[src/rtl/demux4_stream_max.sv]
// Registered 1-to-4 stream demultiplexer: one valid/ready input steered to channels F/E/C/B
// by {S1,S2} or an internal round-robin pointer, plus a running unsigned maximum tracker.
module demux4_stream_max #(
   parameter int W = 4
) (
   input  logic         clk,
   input  logic         rst,
   input  logic [W-1:0] din,
   input  logic         in_valid,
   output logic         in_ready,
   input  logic         S1,
   input  logic         S2,
   input  logic         mode,
   input  logic         clr_max,
   output logic [W-1:0] F,
   output logic [W-1:0] E,
   output logic [W-1:0] C,
   output logic [W-1:0] B,
   output logic         vld_F,
   output logic         vld_E,
   output logic         vld_C,
   output logic         vld_B,
   input  logic         rdy_F,
   input  logic         rdy_E,
   input  logic         rdy_C,
   input  logic         rdy_B,
   output logic [W-1:0] max_out,
   output logic [1:0]   max_ch,
   output logic         max_valid
);

   localparam int NCH = 4;

   // Channel codes match the 4:1 selector encoding.
   typedef enum logic [1:0] {
      CH_F = 2'b00,
      CH_E = 2'b01,
      CH_C = 2'b10,
      CH_B = 2'b11
   } ch_e;

   logic [NCH-1:0] rdy_vec;
   ch_e            sel;
   logic           accept;

   logic [W-1:0]   data_q [NCH];
   logic [W-1:0]   data_d [NCH];
   logic [NCH-1:0] vld_q;
   logic [NCH-1:0] vld_d;
   logic [1:0]     rr_q;
   logic [1:0]     rr_d;

   logic [W-1:0]   max_q;
   logic [W-1:0]   max_d;
   ch_e            max_ch_q;
   ch_e            max_ch_d;
   logic           max_valid_q;
   logic           max_valid_d;

   assign rdy_vec = {rdy_B, rdy_C, rdy_E, rdy_F};

   // A mode change redirects steering in the same cycle; rr_q itself is untouched by mode.
   always_comb begin
      sel = mode ? ch_e'(rr_q) : ch_e'({S1, S2});
   end

   // A full channel that drains this cycle can take the next word.
   assign in_ready = ~vld_q[sel] | rdy_vec[sel];
   assign accept   = in_valid & in_ready;

   // NOTE: every always_comb output gets its hold value first, so no path leaves it unassigned and no latch is inferred.
   always_comb begin
      for (int i = 0; i < NCH; i++) begin
         data_d[i] = data_q[i];
         vld_d[i]  = vld_q[i] & ~rdy_vec[i];
      end
      if (accept) begin
         data_d[sel] = din;
         vld_d[sel]  = 1'b1;
      end
   end

   always_comb begin
      rr_d = rr_q;
      if (accept && mode) begin
         rr_d = rr_q + 2'd1;
      end
   end

   // Strict compare keeps the earlier word on ties; clr_max with an accept restarts from din.
   always_comb begin
      max_d       = max_q;
      max_ch_d    = max_ch_q;
      max_valid_d = max_valid_q;
      if (accept && (clr_max || !max_valid_q || (din > max_q))) begin
         max_d       = din;
         max_ch_d    = sel;
         max_valid_d = 1'b1;
      end else if (clr_max) begin
         max_d       = '0;
         max_ch_d    = CH_F;
         max_valid_d = 1'b0;
      end
   end

   // NOTE: state registers use non-blocking assignments so every flop samples pre-edge values.
   // NOTE: the channel data array is reset because its contents are directly visible on F/E/C/B.
   always_ff @(posedge clk or posedge rst) begin
      if (rst) begin
         for (int i = 0; i < NCH; i++) begin
            data_q[i] <= '0;
         end
         vld_q <= '0;
         rr_q  <= 2'd0;
      end else begin
         for (int i = 0; i < NCH; i++) begin
            data_q[i] <= data_d[i];
         end
         vld_q <= vld_d;
         rr_q  <= rr_d;
      end
   end

   always_ff @(posedge clk or posedge rst) begin
      if (rst) begin
         max_q       <= '0;
         max_ch_q    <= CH_F;
         max_valid_q <= 1'b0;
      end else begin
         max_q       <= max_d;
         max_ch_q    <= max_ch_d;
         max_valid_q <= max_valid_d;
      end
   end

   assign F         = data_q[CH_F];
   assign E         = data_q[CH_E];
   assign C         = data_q[CH_C];
   assign B         = data_q[CH_B];
   assign vld_F     = vld_q[CH_F];
   assign vld_E     = vld_q[CH_E];
   assign vld_C     = vld_q[CH_C];
   assign vld_B     = vld_q[CH_B];
   assign max_out   = max_q;
   assign max_ch    = max_ch_q;
   assign max_valid = max_valid_q;

endmodule

[config.mk]
export PLATFORM = asap7
export DESIGN_NAME = demux4_stream_max
export DESIGN_NICKNAME = d
export VERILOG_FILES = /design/src/rtl/demux4_stream_max.sv
export SDC_FILE = /design/constraint.sdc
export NUM_CORES = 1
export LEC_CHECK = 0
export BUFFER_PORTS_ARGS = -buffer_cell BUFx2_ASAP7_75t_R
export CORE_MARGIN = 1.2
export CORE_UTILIZATION = 47
export CORNER = BC
export DETAILED_ROUTE_END_ITERATION = 10
export PLACE_DENSITY = 0.76
export REMOVE_ABC_BUFFERS = 1
export SETUP_SLACK_MARGIN = 15.0
export SYNTH_ARGS = -nofsm -noshare
export SYNTH_HDL_FRONTEND = slang
export SYNTH_SLANG_ARGS = --single-unit
[constraint.sdc]
# times in ps, capacitances in fF
create_clock -name clk -period 220 [get_ports clk]
set_input_delay 33 -clock clk [delete_from_list [all_inputs] [get_ports clk]]
set_output_delay 33 -clock clk [all_outputs]
set_load 5 [all_outputs]
* Yosys cells after proc, flatten, opt, wreduce, memory -nomap -nowiden
Index checks and enable logic that the tools add are counted.
** Storage, ports and cells
- Register bits after elaboration :: 29
- Input port bits :: 15
** Operators by class
- Bitwise logic cells :: 13
- Mux-type cells :: 17
- Order comparisons :: 5
- Add/subtract/negate cells :: 1
- Reduce and logical (&&, ||, !) cells :: 8
** Operators by type and width (count)
- 16-bit bitwise mux :: 1
- 4-bit two-way mux :: 4
- 4-bit demux with 2-bit select :: 1
- 2-bit two-way mux :: 3
- 1-bit bitwise AND :: 5
- 1-bit two-way mux :: 5
- 1-bit inverter :: 5
- 1-bit binary-select mux with 2-bit select :: 2
- 4-bit > comparator :: 1
- 1-bit logical AND :: 4
- 4-bit bitwise OR :: 1
- 3-bit >= comparator (second input constant) :: 1
- 2-bit by 3-bit < comparator with 1-bit output (second input constant) :: 1
- 3-bit by 1-bit < comparator with 1-bit output (second input constant) :: 1
- 2-bit inverter with 3-bit output :: 1
- 2-bit by 1-bit adder with 2-bit output (second input constant) :: 1
- 1-bit demux with 2-bit select :: 1
- 2-bit by 1-bit >= comparator with 1-bit output (second input constant) :: 1
- 1-bit logical OR :: 2
- 2-bit nonzero test :: 1
- 1-bit zero test :: 1
- 1-bit bitwise OR :: 1

* Longest topological paths before layout
Gate-level depths: netlist of the first run.
- Depth in word-level cells :: 8
- Gate-level depth with buffers :: 8
- Depth with buffers taken out :: 6

* Least setup slack after synthesis of the first run
No wires, ideal clock.
- Kind :: register -> register
- Start :: reg max_valid_q, in the netlist max_valid
- End :: reg max_ch_q[0], in the netlist max_ch[0]
- Setup slack :: 14.5 ps
- Clock period less this slack :: 205.5 ps
- Arrival :: 190.8 ps
- Setup time :: 14.7 ps
- Cell stages (with the launch flop) :: 8
- Buffers on the path :: 1
- Required time :: 205.3 ps
- Path through :: DFFASRHQNx1 > INVx8 > OA211x2 > AND3x1 > OR5x1 > BUFx6f > NOR3x2 > OA21x2
** On the way
- Cells in the longest elaborated chain, start to end :: 5
- Elaborated cells on any way between the ends :: 6
- Those cells by class :: mux (1); reduce/logical (5)
** RTL lines
- start, declared :: line 57 : logic max_valid_q;
- start signal, assigned :: line 132 : max_valid_q <= max_valid_d;
- 1-bit zero test * :: line 95 : if (accept && (clr_max || !max_valid_q || (din > max_q))) begin
- 1-bit logical OR * (2 in a row) :: line 95
- 1-bit logical AND * :: line 95
- 2-bit two-way mux or 2-bit nonzero test (tied branches)
- end signal, assigned :: line 131 : max_ch_q <= max_ch_d;
- end, declared :: line 55 : ch_e max_ch_q;
Mark *: on every way between the ends. The rest lies on a longest branch, timed or not.
A chain may end at the register's enable or synchronous reset.

* Worst setup path in the final report of the first run
- Start :: reg max_valid_q, in the netlist max_valid
- End :: reg max_ch_q[1], in the netlist max_ch[1]
The elaborated chain is that of the path after synthesis.

==> reports/qor.log, run 1 <==
[clock_network] Worst-path clk slew 20 ps
[detailed_routing] Post-route DRC 0
[critical_path] Critical Path Fanout Max 7
[yosys] dominant cell type by area after synthesis DFFASRHQNx1_ASAP7_75t_R
[pwr] Max IR drop VDD 5.27 mV
[critical_path] critical path arrival 233 ps
[detailed_routing] Pre-Repair DR Iteration Count 4
[hold_path] Hold/Removal Path Class primary input to flip-flop
[timing] final cycle utilization of the critical path 94.7%
[detailed_routing] via count 1740
[clock_network] clock root cell BUFx2_ASAP7_75t_R
[detailed_routing] per-cell via count in the routed design 5.67
[timing] slew at the pin with the worst max-slew slack 100 ps
[clock_network] TritonCTS clock tree built
[timing] Max Clk Rate 4800 MHz
[detailed_routing] aggregate routed wire length 454 um
[detailed_routing] average wire per cell in the routed design 1.48 um
[placed_design] DP Wirelength 349 um
[critical_path] worst setup path category flip-flop to flip-flop
[timing] RSZ-0062 raised after global routing true
[cells_and_area] post-route cell area 30.5 um^2
[global_routing] total track usage 6.63%
[critical_path] sort of element at the end of the critical path flip-flop
[cells_and_area] Reg area 11.0 um^2
[clock_network] cts bufs inserted 5
[clock_network] Bufs on Longest Clock Path 2
[critical_path] data required time of the critical path 244 ps
[detailed_routing] M4 routed wirelength 46 um
[yosys] most frequent cells after synthesis INVx1_ASAP7_75t_R (34), DFFASRHQNx1_ASAP7_75t_R (29), OA21x2_ASAP7_75t_R (26), NAND2x1_ASAP7_75t_R (20), NOR2x1_ASAP7_75t_R (11)
[cells_and_area] number of fillers in the final layout 281
[detailed_routing] Top Metal Used M5
[yosys] sequential share of the synthesized area 47.5%
[floorplan] Std-Cell Core Area 47.0 um^2
[timing] final-report setup violation count 0
[pwr] leak pwr 15.2 nW
[placed_design] weighted congestion reported at the end of routability-driven placement 0.494
[cells_and_area] multi-input logic area 9.49 um^2
[timing] Worst Clk Skew 3.16 ps
[detailed_routing] DRT antenna net count 0
[timing] Max-Slew Margin vs Limit 68.7%
[floorplan] initial core utilization 49.2%
[global_routing] overall overflow remaining after global route 0
[placed_design] dpl ws 6.53 ps
[critical_path] CP startpoint kind flip-flop
[yosys] Yosys warning count 1
[detailed_routing] M3 Routed Length 214 um
[yosys] post-synthesis cell count 169
[yosys] top cell type's share of synthesized area 47.5%
[yosys] post-synthesis cell type count 24
[cells_and_area] fraction of final layout cells sized beyond drive strength 1 42.8%
[job] max capacitance violation total 0
[timing] post-route setup slack 11.6 ps
[yosys] share of async-settable or async-resettable flops after synthesis 100%
[yosys] biggest area contributors in the synthesized netlist DFFASRHQNx1_ASAP7_75t_R (48%), OA21x2_ASAP7_75t_R (11%), NAND2x1_ASAP7_75t_R (7.6%)
[cells_and_area] number of inserted diodes 0
[placed_design] placed instance area 28.6 um^2
[yosys] dominant cell by count in the synthesized netlist INVx1_ASAP7_75t_R
[detailed_routing] DRT M2 WL 170 um
[placed_design] number of buffers inserted by port buffering 42
[yosys] mean instance size in the synthesized netlist 0.137 um^2
[timing] worst hold slack 13.1 ps
[yosys] post-synthesis register bit count 29
[timing] crit path time final 208 ps
[timing] final number of hold-violating endpoints 0
[clock_network] H-tree depth 2
[yosys] cell area after synthesis 23.1 um^2
[floorplan] die extent in y 9.41 um
[global_routing] vias in the first global route 1671
[clock_network] insertion delay of the later-clocked pin in the worst-skew pair 37 ps
[global_routing] global-route wire length before repair 747 um
[floorplan] floorplan die area 88.6 um^2
[cells_and_area] Total Nets Final 271
[floorplan] Site Rows 25
[timing] Post-Route Setup TNS 0 ps
[clock_network] clock sinks 29
[yosys] prevailing post-synth register cell DFFASRHQNx1_ASAP7_75t_R
[floorplan] IO Pins 43
[cells_and_area] area growth from synthesis to layout 32.0%
[global_routing] pin count of the biggest net entering global routing 18
[timing] count of pins over their slew limit 0
[floorplan] DIE WIDTH 9.41 um
[run_status] outcome finished, final reports clean
[detailed_routing] number of DRC markers in iteration 0 25
[pwr] ratio of total power to cell area 37200 nW/um^2
-- worst max-delay path: stages, from the launching register on --
cell	delay, ps
DFFASRHQNx1_ASAP7_75t_R	60
INVx8_ASAP7_75t_R	6
OA211x2_ASAP7_75t_R	27
AND3x1_ASAP7_75t_R	12
OR5x2_ASAP7_75t_R	50
NOR3x2_ASAP7_75t_R	19
OA21x2_ASAP7_75t_R	20
-- timing repair --
item	CTS	global route
setup buffers	7	1
pin swaps	8	2
hold buffers	0	4
setup endpoints to repair	8	8
endpoints found under the hold margin	0	4
resized for setup	3	1
-- sequential cells by signal, indices dropped and copies added (netlist names) --
| name | flops |
|---|---|
| max_valid | 1 |
| B | 4 |
| C | 4 |
| vld_q | 4 |
| E | 4 |
| rr_q | 2 |
| max_ch | 2 |
| max_out | 4 |
| F | 4 |
-- final cells by class --
type | count | share of cell area, %
Tie cell | 29 | 4.16
Tap cell | 50 | 4.78
Timing Repair Buffer | 61 | 15.3
Clock buffer | 8 | 2.96
Inverter | 36 | 5.64
Multi-Input combinational cell | 94 | 31.1
Sequential cell | 29 | 36.0
-- kinds of logic after synthesis --
kind of cell / after synthesis / synth area share, %
AOI/OAI and AO/OA: 37 / 16.8
and+or+nand+nor: 55 / 22.7
xor gates and xnor gates: 2 / 1.39
DFF: 29 / 47.5
other: 1 / 0.189
buffers and inverters: 45 / 11.3
-- path summary, 6_finish.rpt --
check | start | end | slack [ps] | cells after the start
max | max_valid$_DFFE_PP0P_ | max_ch[1]$_DFFE_PP0P_ | 12 | 6
min in group asynchronous | rst | F[1]$_DFFE_PP0P_ | 16 | 2
min | rdy_C | vld_q[2]$_DFF_PP0_ | 13 | 3
max in group asynchronous | rst | rr_q[1]$_DFFE_PP0P_ | 145 | 3
max reg2reg | max_valid$_DFFE_PP0P_ | max_ch[1]$_DFFE_PP0P_ | 12 | 6
min reg2reg | vld_q[0]$_DFF_PP0_ | vld_q[0]$_DFF_PP0_ | 43 | 1
-- per-stage QoR --
step                      cells  utilization, %  power, mW
after detailed placement    287            60.7      0.947
after floorplan             188               -      0.805
after global routing        307            64.9       1.17
after global placement      287            60.7      0.942
final                       307            64.9       1.13
after CTS                   302            64.1       1.13
-- power by group --
part	switching [mW]	leakage [nW]	internal (mW)	total, mW
sequential	0.0741	3.46	0.323	0.397
clock	0.0706	0.718	0.0972	0.168
combinational	0.305	11.0	0.263	0.569
-- cells in the final DEF, fill, tap and decap left out, types with 2 or more instances in the layout --
master | synthesis | routed
OA21x2_ASAP7_75t_R | 26 | 26
AOI21x1_ASAP7_75t_R | 2 | 2
NAND2x1_ASAP7_75t_R | 20 | 20
TIEHIx1_ASAP7_75t_R | 1 | 29
XNOR2x2_ASAP7_75t_R | 2 | 2
BUFx3_ASAP7_75t_R | 0 | 16
BUFx12_ASAP7_75t_R | 0 | 2
OR3x1_ASAP7_75t_R | 2 | 2
INVx1_ASAP7_75t_R | 34 | 33
AND2x2_ASAP7_75t_R | 4 | 4
BUFx2_ASAP7_75t_R | 5 | 51
OAI21x1_ASAP7_75t_R | 5 | 5
NOR2x1_ASAP7_75t_R | 11 | 11
DFFASRHQNx1_ASAP7_75t_R | 29 | 29
OR4x2_ASAP7_75t_R | 2 | 2
OR4x1_ASAP7_75t_R | 10 | 10
AND3x1_ASAP7_75t_R | 4 | 4
-- per-layer routing --
metal	track usage [%]	vias up
M1	-	677
M2	14.2	925
M3	12.5	110
M4	2.92	28
M5	2.94	0
M6	0	0
M7	0	-
Power figures use the tool's default switching activity.
==> run 2, diff against run 1 <==
--- a/config.mk
+++ b/config.mk
@@ -12,7 +12,6 @@
 export DETAILED_ROUTE_END_ITERATION = 10
 export PLACE_DENSITY = 0.76
 export REMOVE_ABC_BUFFERS = 1
-export SETUP_SLACK_MARGIN = 15.0
 export SYNTH_ARGS = -nofsm -noshare
 export SYNTH_HDL_FRONTEND = slang
 export SYNTH_SLANG_ARGS = --single-unit
==> reports/qor.log, run 2 (synthesis results as in run 1) <==
[detailed_routing] aggregate routed wire length 447 um
[pwr] ratio of total power to cell area 37000 nW/um^2
[timing] final-report setup violation count 0
[detailed_routing] number of DRC markers in iteration 0 35
[critical_path] critical path arrival 237 ps
[detailed_routing] average wire per cell in the routed design 1.49 um
[clock_network] Worst-path clk slew 20 ps
[cells_and_area] number of inserted diodes 0
[timing] worst hold slack 13.2 ps
[cells_and_area] commonest non-fill, non-tap cell in the layout BUFx2_ASAP7_75t_R
[clock_network] cts bufs inserted 5
[clock_network] clock sinks 29
[pwr] Total Power Consumption 1.11 mW
[placed_design] number of buffers inserted by port buffering 42
[timing] count of pins over their slew limit 0
[run_status] outcome finished, final reports clean
[floorplan] initial core utilization 49.2%
[floorplan] IO Pins 43
[critical_path] worst setup path category flip-flop to flip-flop
[detailed_routing] per-cell via count in the routed design 5.60
[cells_and_area] number of fillers in the final layout 285
[floorplan] DIE WIDTH 9.41 um
[clock_network] Bufs on Longest Clock Path 2
[critical_path] Critical Path Fanout Max 7
[global_routing] pin count of the biggest net entering global routing 18
[timing] Post-Route Setup TNS 0 ps
[detailed_routing] via count 1686
[floorplan] Site Rows 25
[detailed_routing] Pre-Repair DR Iteration Count 3
[job] max capacitance violation total 0
[pwr] Max IR drop VDD 5.34 mV
[timing] Worst Clk Skew 3.17 ps
[placed_design] dpl ws 6.53 ps
[clock_network] TritonCTS clock tree built
[floorplan] floorplan die area 88.6 um^2
[cells_and_area] top library cells by usage in the layout, fill and taps aside BUFx2_ASAP7_75t_R (52), INVx1_ASAP7_75t_R (34), DFFASRHQNx1_ASAP7_75t_R (29), TIEHIx1_ASAP7_75t_R (29), OA21x2_ASAP7_75t_R (26)
[clock_network] clock root cell BUFx2_ASAP7_75t_R
[timing] final cycle utilization of the critical path 96.5%
[hold_path] Hold/Removal Path Class primary input to flip-flop
[critical_path] CP startpoint kind flip-flop
[timing] Max Clk Rate 4710 MHz
[timing] post-route setup slack 7.72 ps
[timing] final number of hold-violating endpoints 0
[global_routing] total track usage 6.58%
[global_routing] vias in the first global route 1654
[detailed_routing] M3 Routed Length 211 um
[clock_network] H-tree depth 2
[global_routing] global-route wire length before repair 740 um
[timing] RSZ-0062 raised after global routing false
[pwr] leak pwr 14.7 nW
[detailed_routing] DRT antenna net count 0
[clock_network] insertion delay of the later-clocked pin in the worst-skew pair 37 ps
[detailed_routing] M4 routed wirelength 40 um
[cells_and_area] Total Nets Final 265
[cells_and_area] fraction of final layout cells sized beyond drive strength 1 41.0%
[detailed_routing] Top Metal Used M5
[timing] crit path time final 212 ps
[placed_design] weighted congestion reported at the end of routability-driven placement 0.494
[global_routing] overall overflow remaining after global route 0
[timing] Max-Slew Margin vs Limit 68.5%
[cells_and_area] area growth from synthesis to layout 29.6%
[critical_path] data required time of the critical path 245 ps
[detailed_routing] DRT M2 WL 171 um
[timing] slew at the pin with the worst max-slew slack 101 ps
[critical_path] sort of element at the end of the critical path flip-flop
[placed_design] DP Wirelength 349 um
[detailed_routing] Post-route DRC 0
[floorplan] die extent in y 9.41 um
[floorplan] Std-Cell Core Area 47.0 um^2
-- run 2: cell count changes in the layout (fill, tap and decap cells not counted), sizes merged --
cell	delta
BUF	-6
-- run 2: critical path, cell delays in order, from the launching register on --
cell and delay, ps:
DFFASRHQNx1_ASAP7_75t_R 62, INVx8_ASAP7_75t_R 7, OA211x2_ASAP7_75t_R 29, AND3x1_ASAP7_75t_R 13
OR5x2_ASAP7_75t_R 50, NOR3x2_ASAP7_75t_R 18, OA21x2_ASAP7_75t_R 20
-- run 2: cell type report --
cell class / count / area [um^2] / area share, %
clock buffers: 8 / 0.904 / 3.02
inverters: 36 / 1.71 / 5.69
multi-input cells: 94 / 9.49 / 31.7
flip-flops and latches: 29 / 11.0 / 36.7
well taps: 50 / 1.46 / 4.87
tie cells: 29 / 1.27 / 4.23
repair buffers: 55 / 4.14 / 13.8
-- run 2: layer usage --
layer	GRT usage [%]	vias up
M1	-	665
M2	14.1	899
M3	12.3	94
M4	2.92	28
M5	2.94	0
M6	0	0
M7	0	-
-- run 2: final timing paths --
path | slack (ps) | endpoint | cells past startpoint | start
min | 13 | vld_q[2]$_DFF_PP0_ | 3 | rdy_C
max | 8 | max_out[3]$_DFFE_PP0P_ | 6 | max_valid$_DFFE_PP0P_
min reg2reg | 43 | vld_q[0]$_DFF_PP0_ | 1 | vld_q[0]$_DFF_PP0_
min in group asynchronous | 16 | F[1]$_DFFE_PP0P_ | 2 | rst
max in group asynchronous | 144 | rr_q[1]$_DFFE_PP0P_ | 3 | rst
max reg2reg | 8 | max_out[3]$_DFFE_PP0P_ | 6 | max_valid$_DFFE_PP0P_
-- run 2: power by group --
| part | total [mW] | switching [mW] | internal (mW) | leakage (nW) |
|---|---|---|---|---|
| registers | 0.397 | 0.0737 | 0.323 | 3.46 |
| logic | 0.545 | 0.300 | 0.245 | 10.5 |
| clock network | 0.167 | 0.0702 | 0.0972 | 0.718 |
| total | 1.11 | 0.444 | 0.666 | 14.7 |
-- run 2: through the flow --
stage | area (um^2) | utilization (%) | std cells
after floorplan | 23.4 | - | 188
after detailed placement | 28.6 | 60.7 | 287
after global placement | 28.6 | 60.7 | 287
final | 30.0 | 63.7 | 301
after global routing | 30.0 | 63.7 | 301
after CTS | 29.6 | 63.0 | 297
-- run 2: what timing repair did --
item                                    CTS  global route
hold buffers                              0             4
setup buffers                             2             0
hold endpoints to repair                  0             4
gates resized for setup                   0             2
pin swaps                                 1             0
endpoints found under the setup margin    1             2
==> run 3, diff against run 2 <==
--- a/config.mk
+++ b/config.mk
@@ -5,12 +5,13 @@
 export SDC_FILE = /design/constraint.sdc
 export NUM_CORES = 1
 export LEC_CHECK = 0
+export ABC_AREA = 1
 export BUFFER_PORTS_ARGS = -buffer_cell BUFx2_ASAP7_75t_R
 export CORE_MARGIN = 1.2
 export CORE_UTILIZATION = 47
 export CORNER = BC
 export DETAILED_ROUTE_END_ITERATION = 10
-export PLACE_DENSITY = 0.76
+export PLACE_DENSITY = 0.74
 export REMOVE_ABC_BUFFERS = 1
 export SYNTH_ARGS = -nofsm -noshare
 export SYNTH_HDL_FRONTEND = slang
==> reports/qor.log, run 3 <==
[critical_path] number of buffers and inverters on the critical path 3
[yosys] most frequent cells after synthesis INVx1_ASAP7_75t_R (39), NAND2x1_ASAP7_75t_R (34), DFFASRHQNx1_ASAP7_75t_R (29), OAI21x1_ASAP7_75t_R (26), NAND3x1_ASAP7_75t_R (22)
[critical_path] CP startpoint kind flip-flop
[timing] RSZ-0062 raised after global routing true
[critical_path] worst setup path category flip-flop to output port
[detailed_routing] via count 2174
[timing] Worst Clk Skew 3.42 ps
[global_routing] pin count of the biggest net entering global routing 30
[floorplan] die extent in y 10.4 um
[critical_path] family of cells with the greatest summed delay on the critical path flip-flops
[yosys] post-synthesis cell count 213
[clock_network] insertion delay of the later-clocked pin in the worst-skew pair 38 ps
[placed_design] placed instance area 37.3 um^2
[clock_network] H-tree depth 2
[timing] count of pins over their slew limit 0
[clock_network] clock sinks 29
[floorplan] Site Rows 29
[cells_and_area] post-route cell area 42.8 um^2
[critical_path] CP cell instances NAND2x1 > OAI21x1 > INVx5 > OAI21x1 > NAND2x1 > BUFx3 > NAND2x1 > BUFx3
[placed_design] DP Wirelength 435 um
[critical_path] data required time of the critical path 187 ps
[cells_and_area] fraction of final layout cells sized beyond drive strength 1 46.6%
[cells_and_area] commonest non-fill, non-tap cell in the layout BUFx2_ASAP7_75t_R
[yosys] post-synthesis cell type count 25
[detailed_routing] number of DRC markers in iteration 0 14
[cells_and_area] area growth from synthesis to layout 42.0%
[floorplan] initial core utilization 48.5%
[cells_and_area] top library cells by usage in the layout, fill and taps aside BUFx2_ASAP7_75t_R (46), INVx1_ASAP7_75t_R (39), BUFx3_ASAP7_75t_R (34)
[critical_path] master of the slowest instance on the critical path DFFASRHQNx1_ASAP7_75t_R
[hold_path] Hold/Removal Path Class primary input to flip-flop
[yosys] biggest area contributors in the synthesized netlist DFFASRHQNx1_ASAP7_75t_R (36%), NAND3x1_ASAP7_75t_R (12%), OAI21x1_ASAP7_75t_R (10%)
[critical_path] Critical Path Fanout Max 5
[placed_design] number of cells after detailed placement 361
[cells_and_area] final cell count without fillers 380
[yosys] dominant cell by count in the synthesized netlist INVx1_ASAP7_75t_R
[pwr] leak pwr 24.0 nW
[detailed_routing] Pre-Repair DR Iteration Count 2
[timing] final number of hold-violating endpoints 0
[timing] Max Clk Rate 4290 MHz
[floorplan] IO Pins 43
[yosys] prevailing post-synth register cell DFFASRHQNx1_ASAP7_75t_R
[pwr] Max IR drop VDD 5.98 mV
[floorplan] floorplan die area 108 um^2
[timing] slew at the pin with the worst max-slew slack 106 ps
[timing] post-route setup slack -13.2 ps
[clock_network] clock root cell BUFx2_ASAP7_75t_R
[job] max capacitance violation total 0
[cells_and_area] number of inserted diodes 0
[critical_path] Worst Setup SP rr_q[1]$_DFFE_PP0P_
[critical_path] worst flop-to-flop path startpoint rr_q[1]$_DFFE_PP0P_
[global_routing] most used routing layer M2
[timing] final-report setup violation count 12
[clock_network] cts bufs inserted 5
[detailed_routing] Post-route DRC 0
[detailed_routing] DRT antenna net count 0
[run_status] violated checks negative setup slack
[floorplan] Std-Cell Core Area 62.2 um^2
[detailed_routing] aggregate routed wire length 601 um
[hold_path] worst hold path startpoint rdy_F
[global_routing] global-route wire length before repair 917 um
[yosys] cell area after synthesis 30.2 um^2
[run_status] outcome finished, violations left
[cells_and_area] number of fillers in the final layout 302
[timing] final cycle utilization of the critical path 106%
[placed_design] dpl ws -0.585 ps
[global_routing] global-route M3 utilization 12.6%
[yosys] top cell type's share of synthesized area 36.5%
[placed_design] weighted congestion reported at the end of routability-driven placement 0.536
[global_routing] total track usage 6.42%
[placed_design] number of buffers inserted by port buffering 42
[timing] crit path time final 233 ps
[timing] Max-Slew Margin vs Limit 66.9%
[yosys] mean instance size in the synthesized netlist 0.142 um^2
[critical_path] sort of element at the end of the critical path output port
[yosys] post-synthesis register bit count 29
[global_routing] overall overflow remaining after global route 0
[floorplan] DIE WIDTH 10.4 um
[global_routing] vias in the first global route 1988
[global_routing] GR Layer Usage M2 14.0%
[pwr] Total Power Consumption 1.33 mW
[yosys] share of async-settable or async-resettable flops after synthesis 100%
[pwr] ratio of total power to cell area 31000 nW/um^2
[critical_path] max incr delay on CP 52 ps
[yosys] sequential share of the synthesized area 36.5%
[clock_network] TritonCTS clock tree built
[yosys] dominant cell type by area after synthesis DFFASRHQNx1_ASAP7_75t_R
[critical_path] most used cell along the critical path NAND2x1_ASAP7_75t_R
[clock_network] Worst-path clk slew 23 ps
[detailed_routing] per-cell via count in the routed design 5.72
[cells_and_area] Total Nets Final 336
[clock_network] Bufs on Longest Clock Path 2
[yosys] Yosys warning count 1
[critical_path] critical path arrival 200 ps
[cells_and_area] final design utilization 68.9%
[global_routing] M4 usage 2.54%
[detailed_routing] average wire per cell in the routed design 1.58 um
[run 3: changes by cell type in the layout (fill, tap and decap cells not counted), sizes merged, moves of 4 or more]
cell | before | now
NAND2 | 20 | 51
BUF | 63 | 89
OA21 | 26 | 0
NAND3 | 0 | 23
OAI21 | 5 | 26
AOI21 | 2 | 14
OR4 | 12 | 0
INV | 36 | 46
NOR2 | 11 | 5
AND3 | 4 | 0
[run 3: path summary, 6_finish.rpt]
kind / to / slack (ps) / cells past startpoint
worst min register to register: max_ch[1]$_DFFE_PP0P_ / 39 / 1
worst max register to register: B[2]$_DFFE_PP0P_ / -4 / 11
worst min-delay path: vld_q[0]$_DFF_PP0_ / 2 / 2
worst max-delay path: in_ready / -13 / 8
min in group asynchronous: vld_q[2]$_DFF_PP0_ / 13 / 3
max in group asynchronous: rr_q[1]$_DFFE_PP0P_ / 181 / 3
[run 3: final cells by class]
| type | count | area [um^2] | area share, % |
|---|---|---|---|
| clock buffers | 7 | 0.773 | 1.81 |
| repair buffers | 82 | 7.45 | 17.4 |
| inverters | 45 | 2.11 | 4.94 |
| well taps | 58 | 1.69 | 3.95 |
| multi-input cells | 129 | 18.4 | 43.0 |
| clock inverters | 1 | 0.102 | 0.238 |
| flip-flops and latches | 29 | 11.0 | 25.7 |
| tie cells | 29 | 1.27 | 2.96 |
[run 3: per-stage QoR]
step                      hold WS (ps)  setup TNS, ps
after floorplan                   28.7          -2412
after global placement            39.2              0
after detailed placement          38.6          -1.62
after CTS                         2.00          -42.3
after global routing              1.14           -203
final                             1.98          -34.5
[run 3: cell families after synthesis]
| logic type | synth area share [%] |
|---|---|
| AND/OR/NAND/NOR | 33.3 |
| buffers and inverters | 11.8 |
| AO/OA/AOI/OAI | 17.3 |
| flip-flops | 36.5 |
| XOR/XNOR | 1.06 |
| other | 0.145 |
[run 3: metal layers]
metal  share of wire (%)  vias to the layer above  routed length [um]
M7                     0                        -                   0
M6                     0                        0                   0
M4                   9.0                       26                  54
M5                   4.7                        0                  28
M3                    51                      126                 309
M1                     -                      824                   -
M2                    35                     1198                 209
[run 3: power breakdown]
| part | switching (mW) | internal, mW | leakage [nW] |
|---|---|---|---|
| clock network | 0.0779 | 0.0853 | 0.680 |
| registers | 0.0469 | 0.292 | 3.28 |
| logic | 0.508 | 0.318 | 20.0 |
[run 3: what timing repair did]
action                                  in CTS  in global routing
setup buffers                                3                  7
endpoints found under the setup margin       5                 24
gates resized for setup                      5                 39
hold buffers                                 0                  0
pin swaps                                    3                 38
cloned                                       0                  1
[run 3: worst reg2reg max path, stage delays in order, from the launching register on]
cell and delay [ps]:
DFFASRHQNx1_ASAP7_75t_R 52, NAND2x1_ASAP7_75t_R 15, OAI21x1_ASAP7_75t_R 24, INVx5_ASAP7_75t_R 12, AOI21x1_ASAP7_75t_R 8, NOR2x1_ASAP7_75t_R 11
BUFx3_ASAP7_75t_R 14, AOI21x1_ASAP7_75t_R 11, BUFx6f_ASAP7_75t_R 20, NAND2x2_ASAP7_75t_R 22, NAND2x1_ASAP7_75t_R 14, NAND2x2_ASAP7_75t_R 9
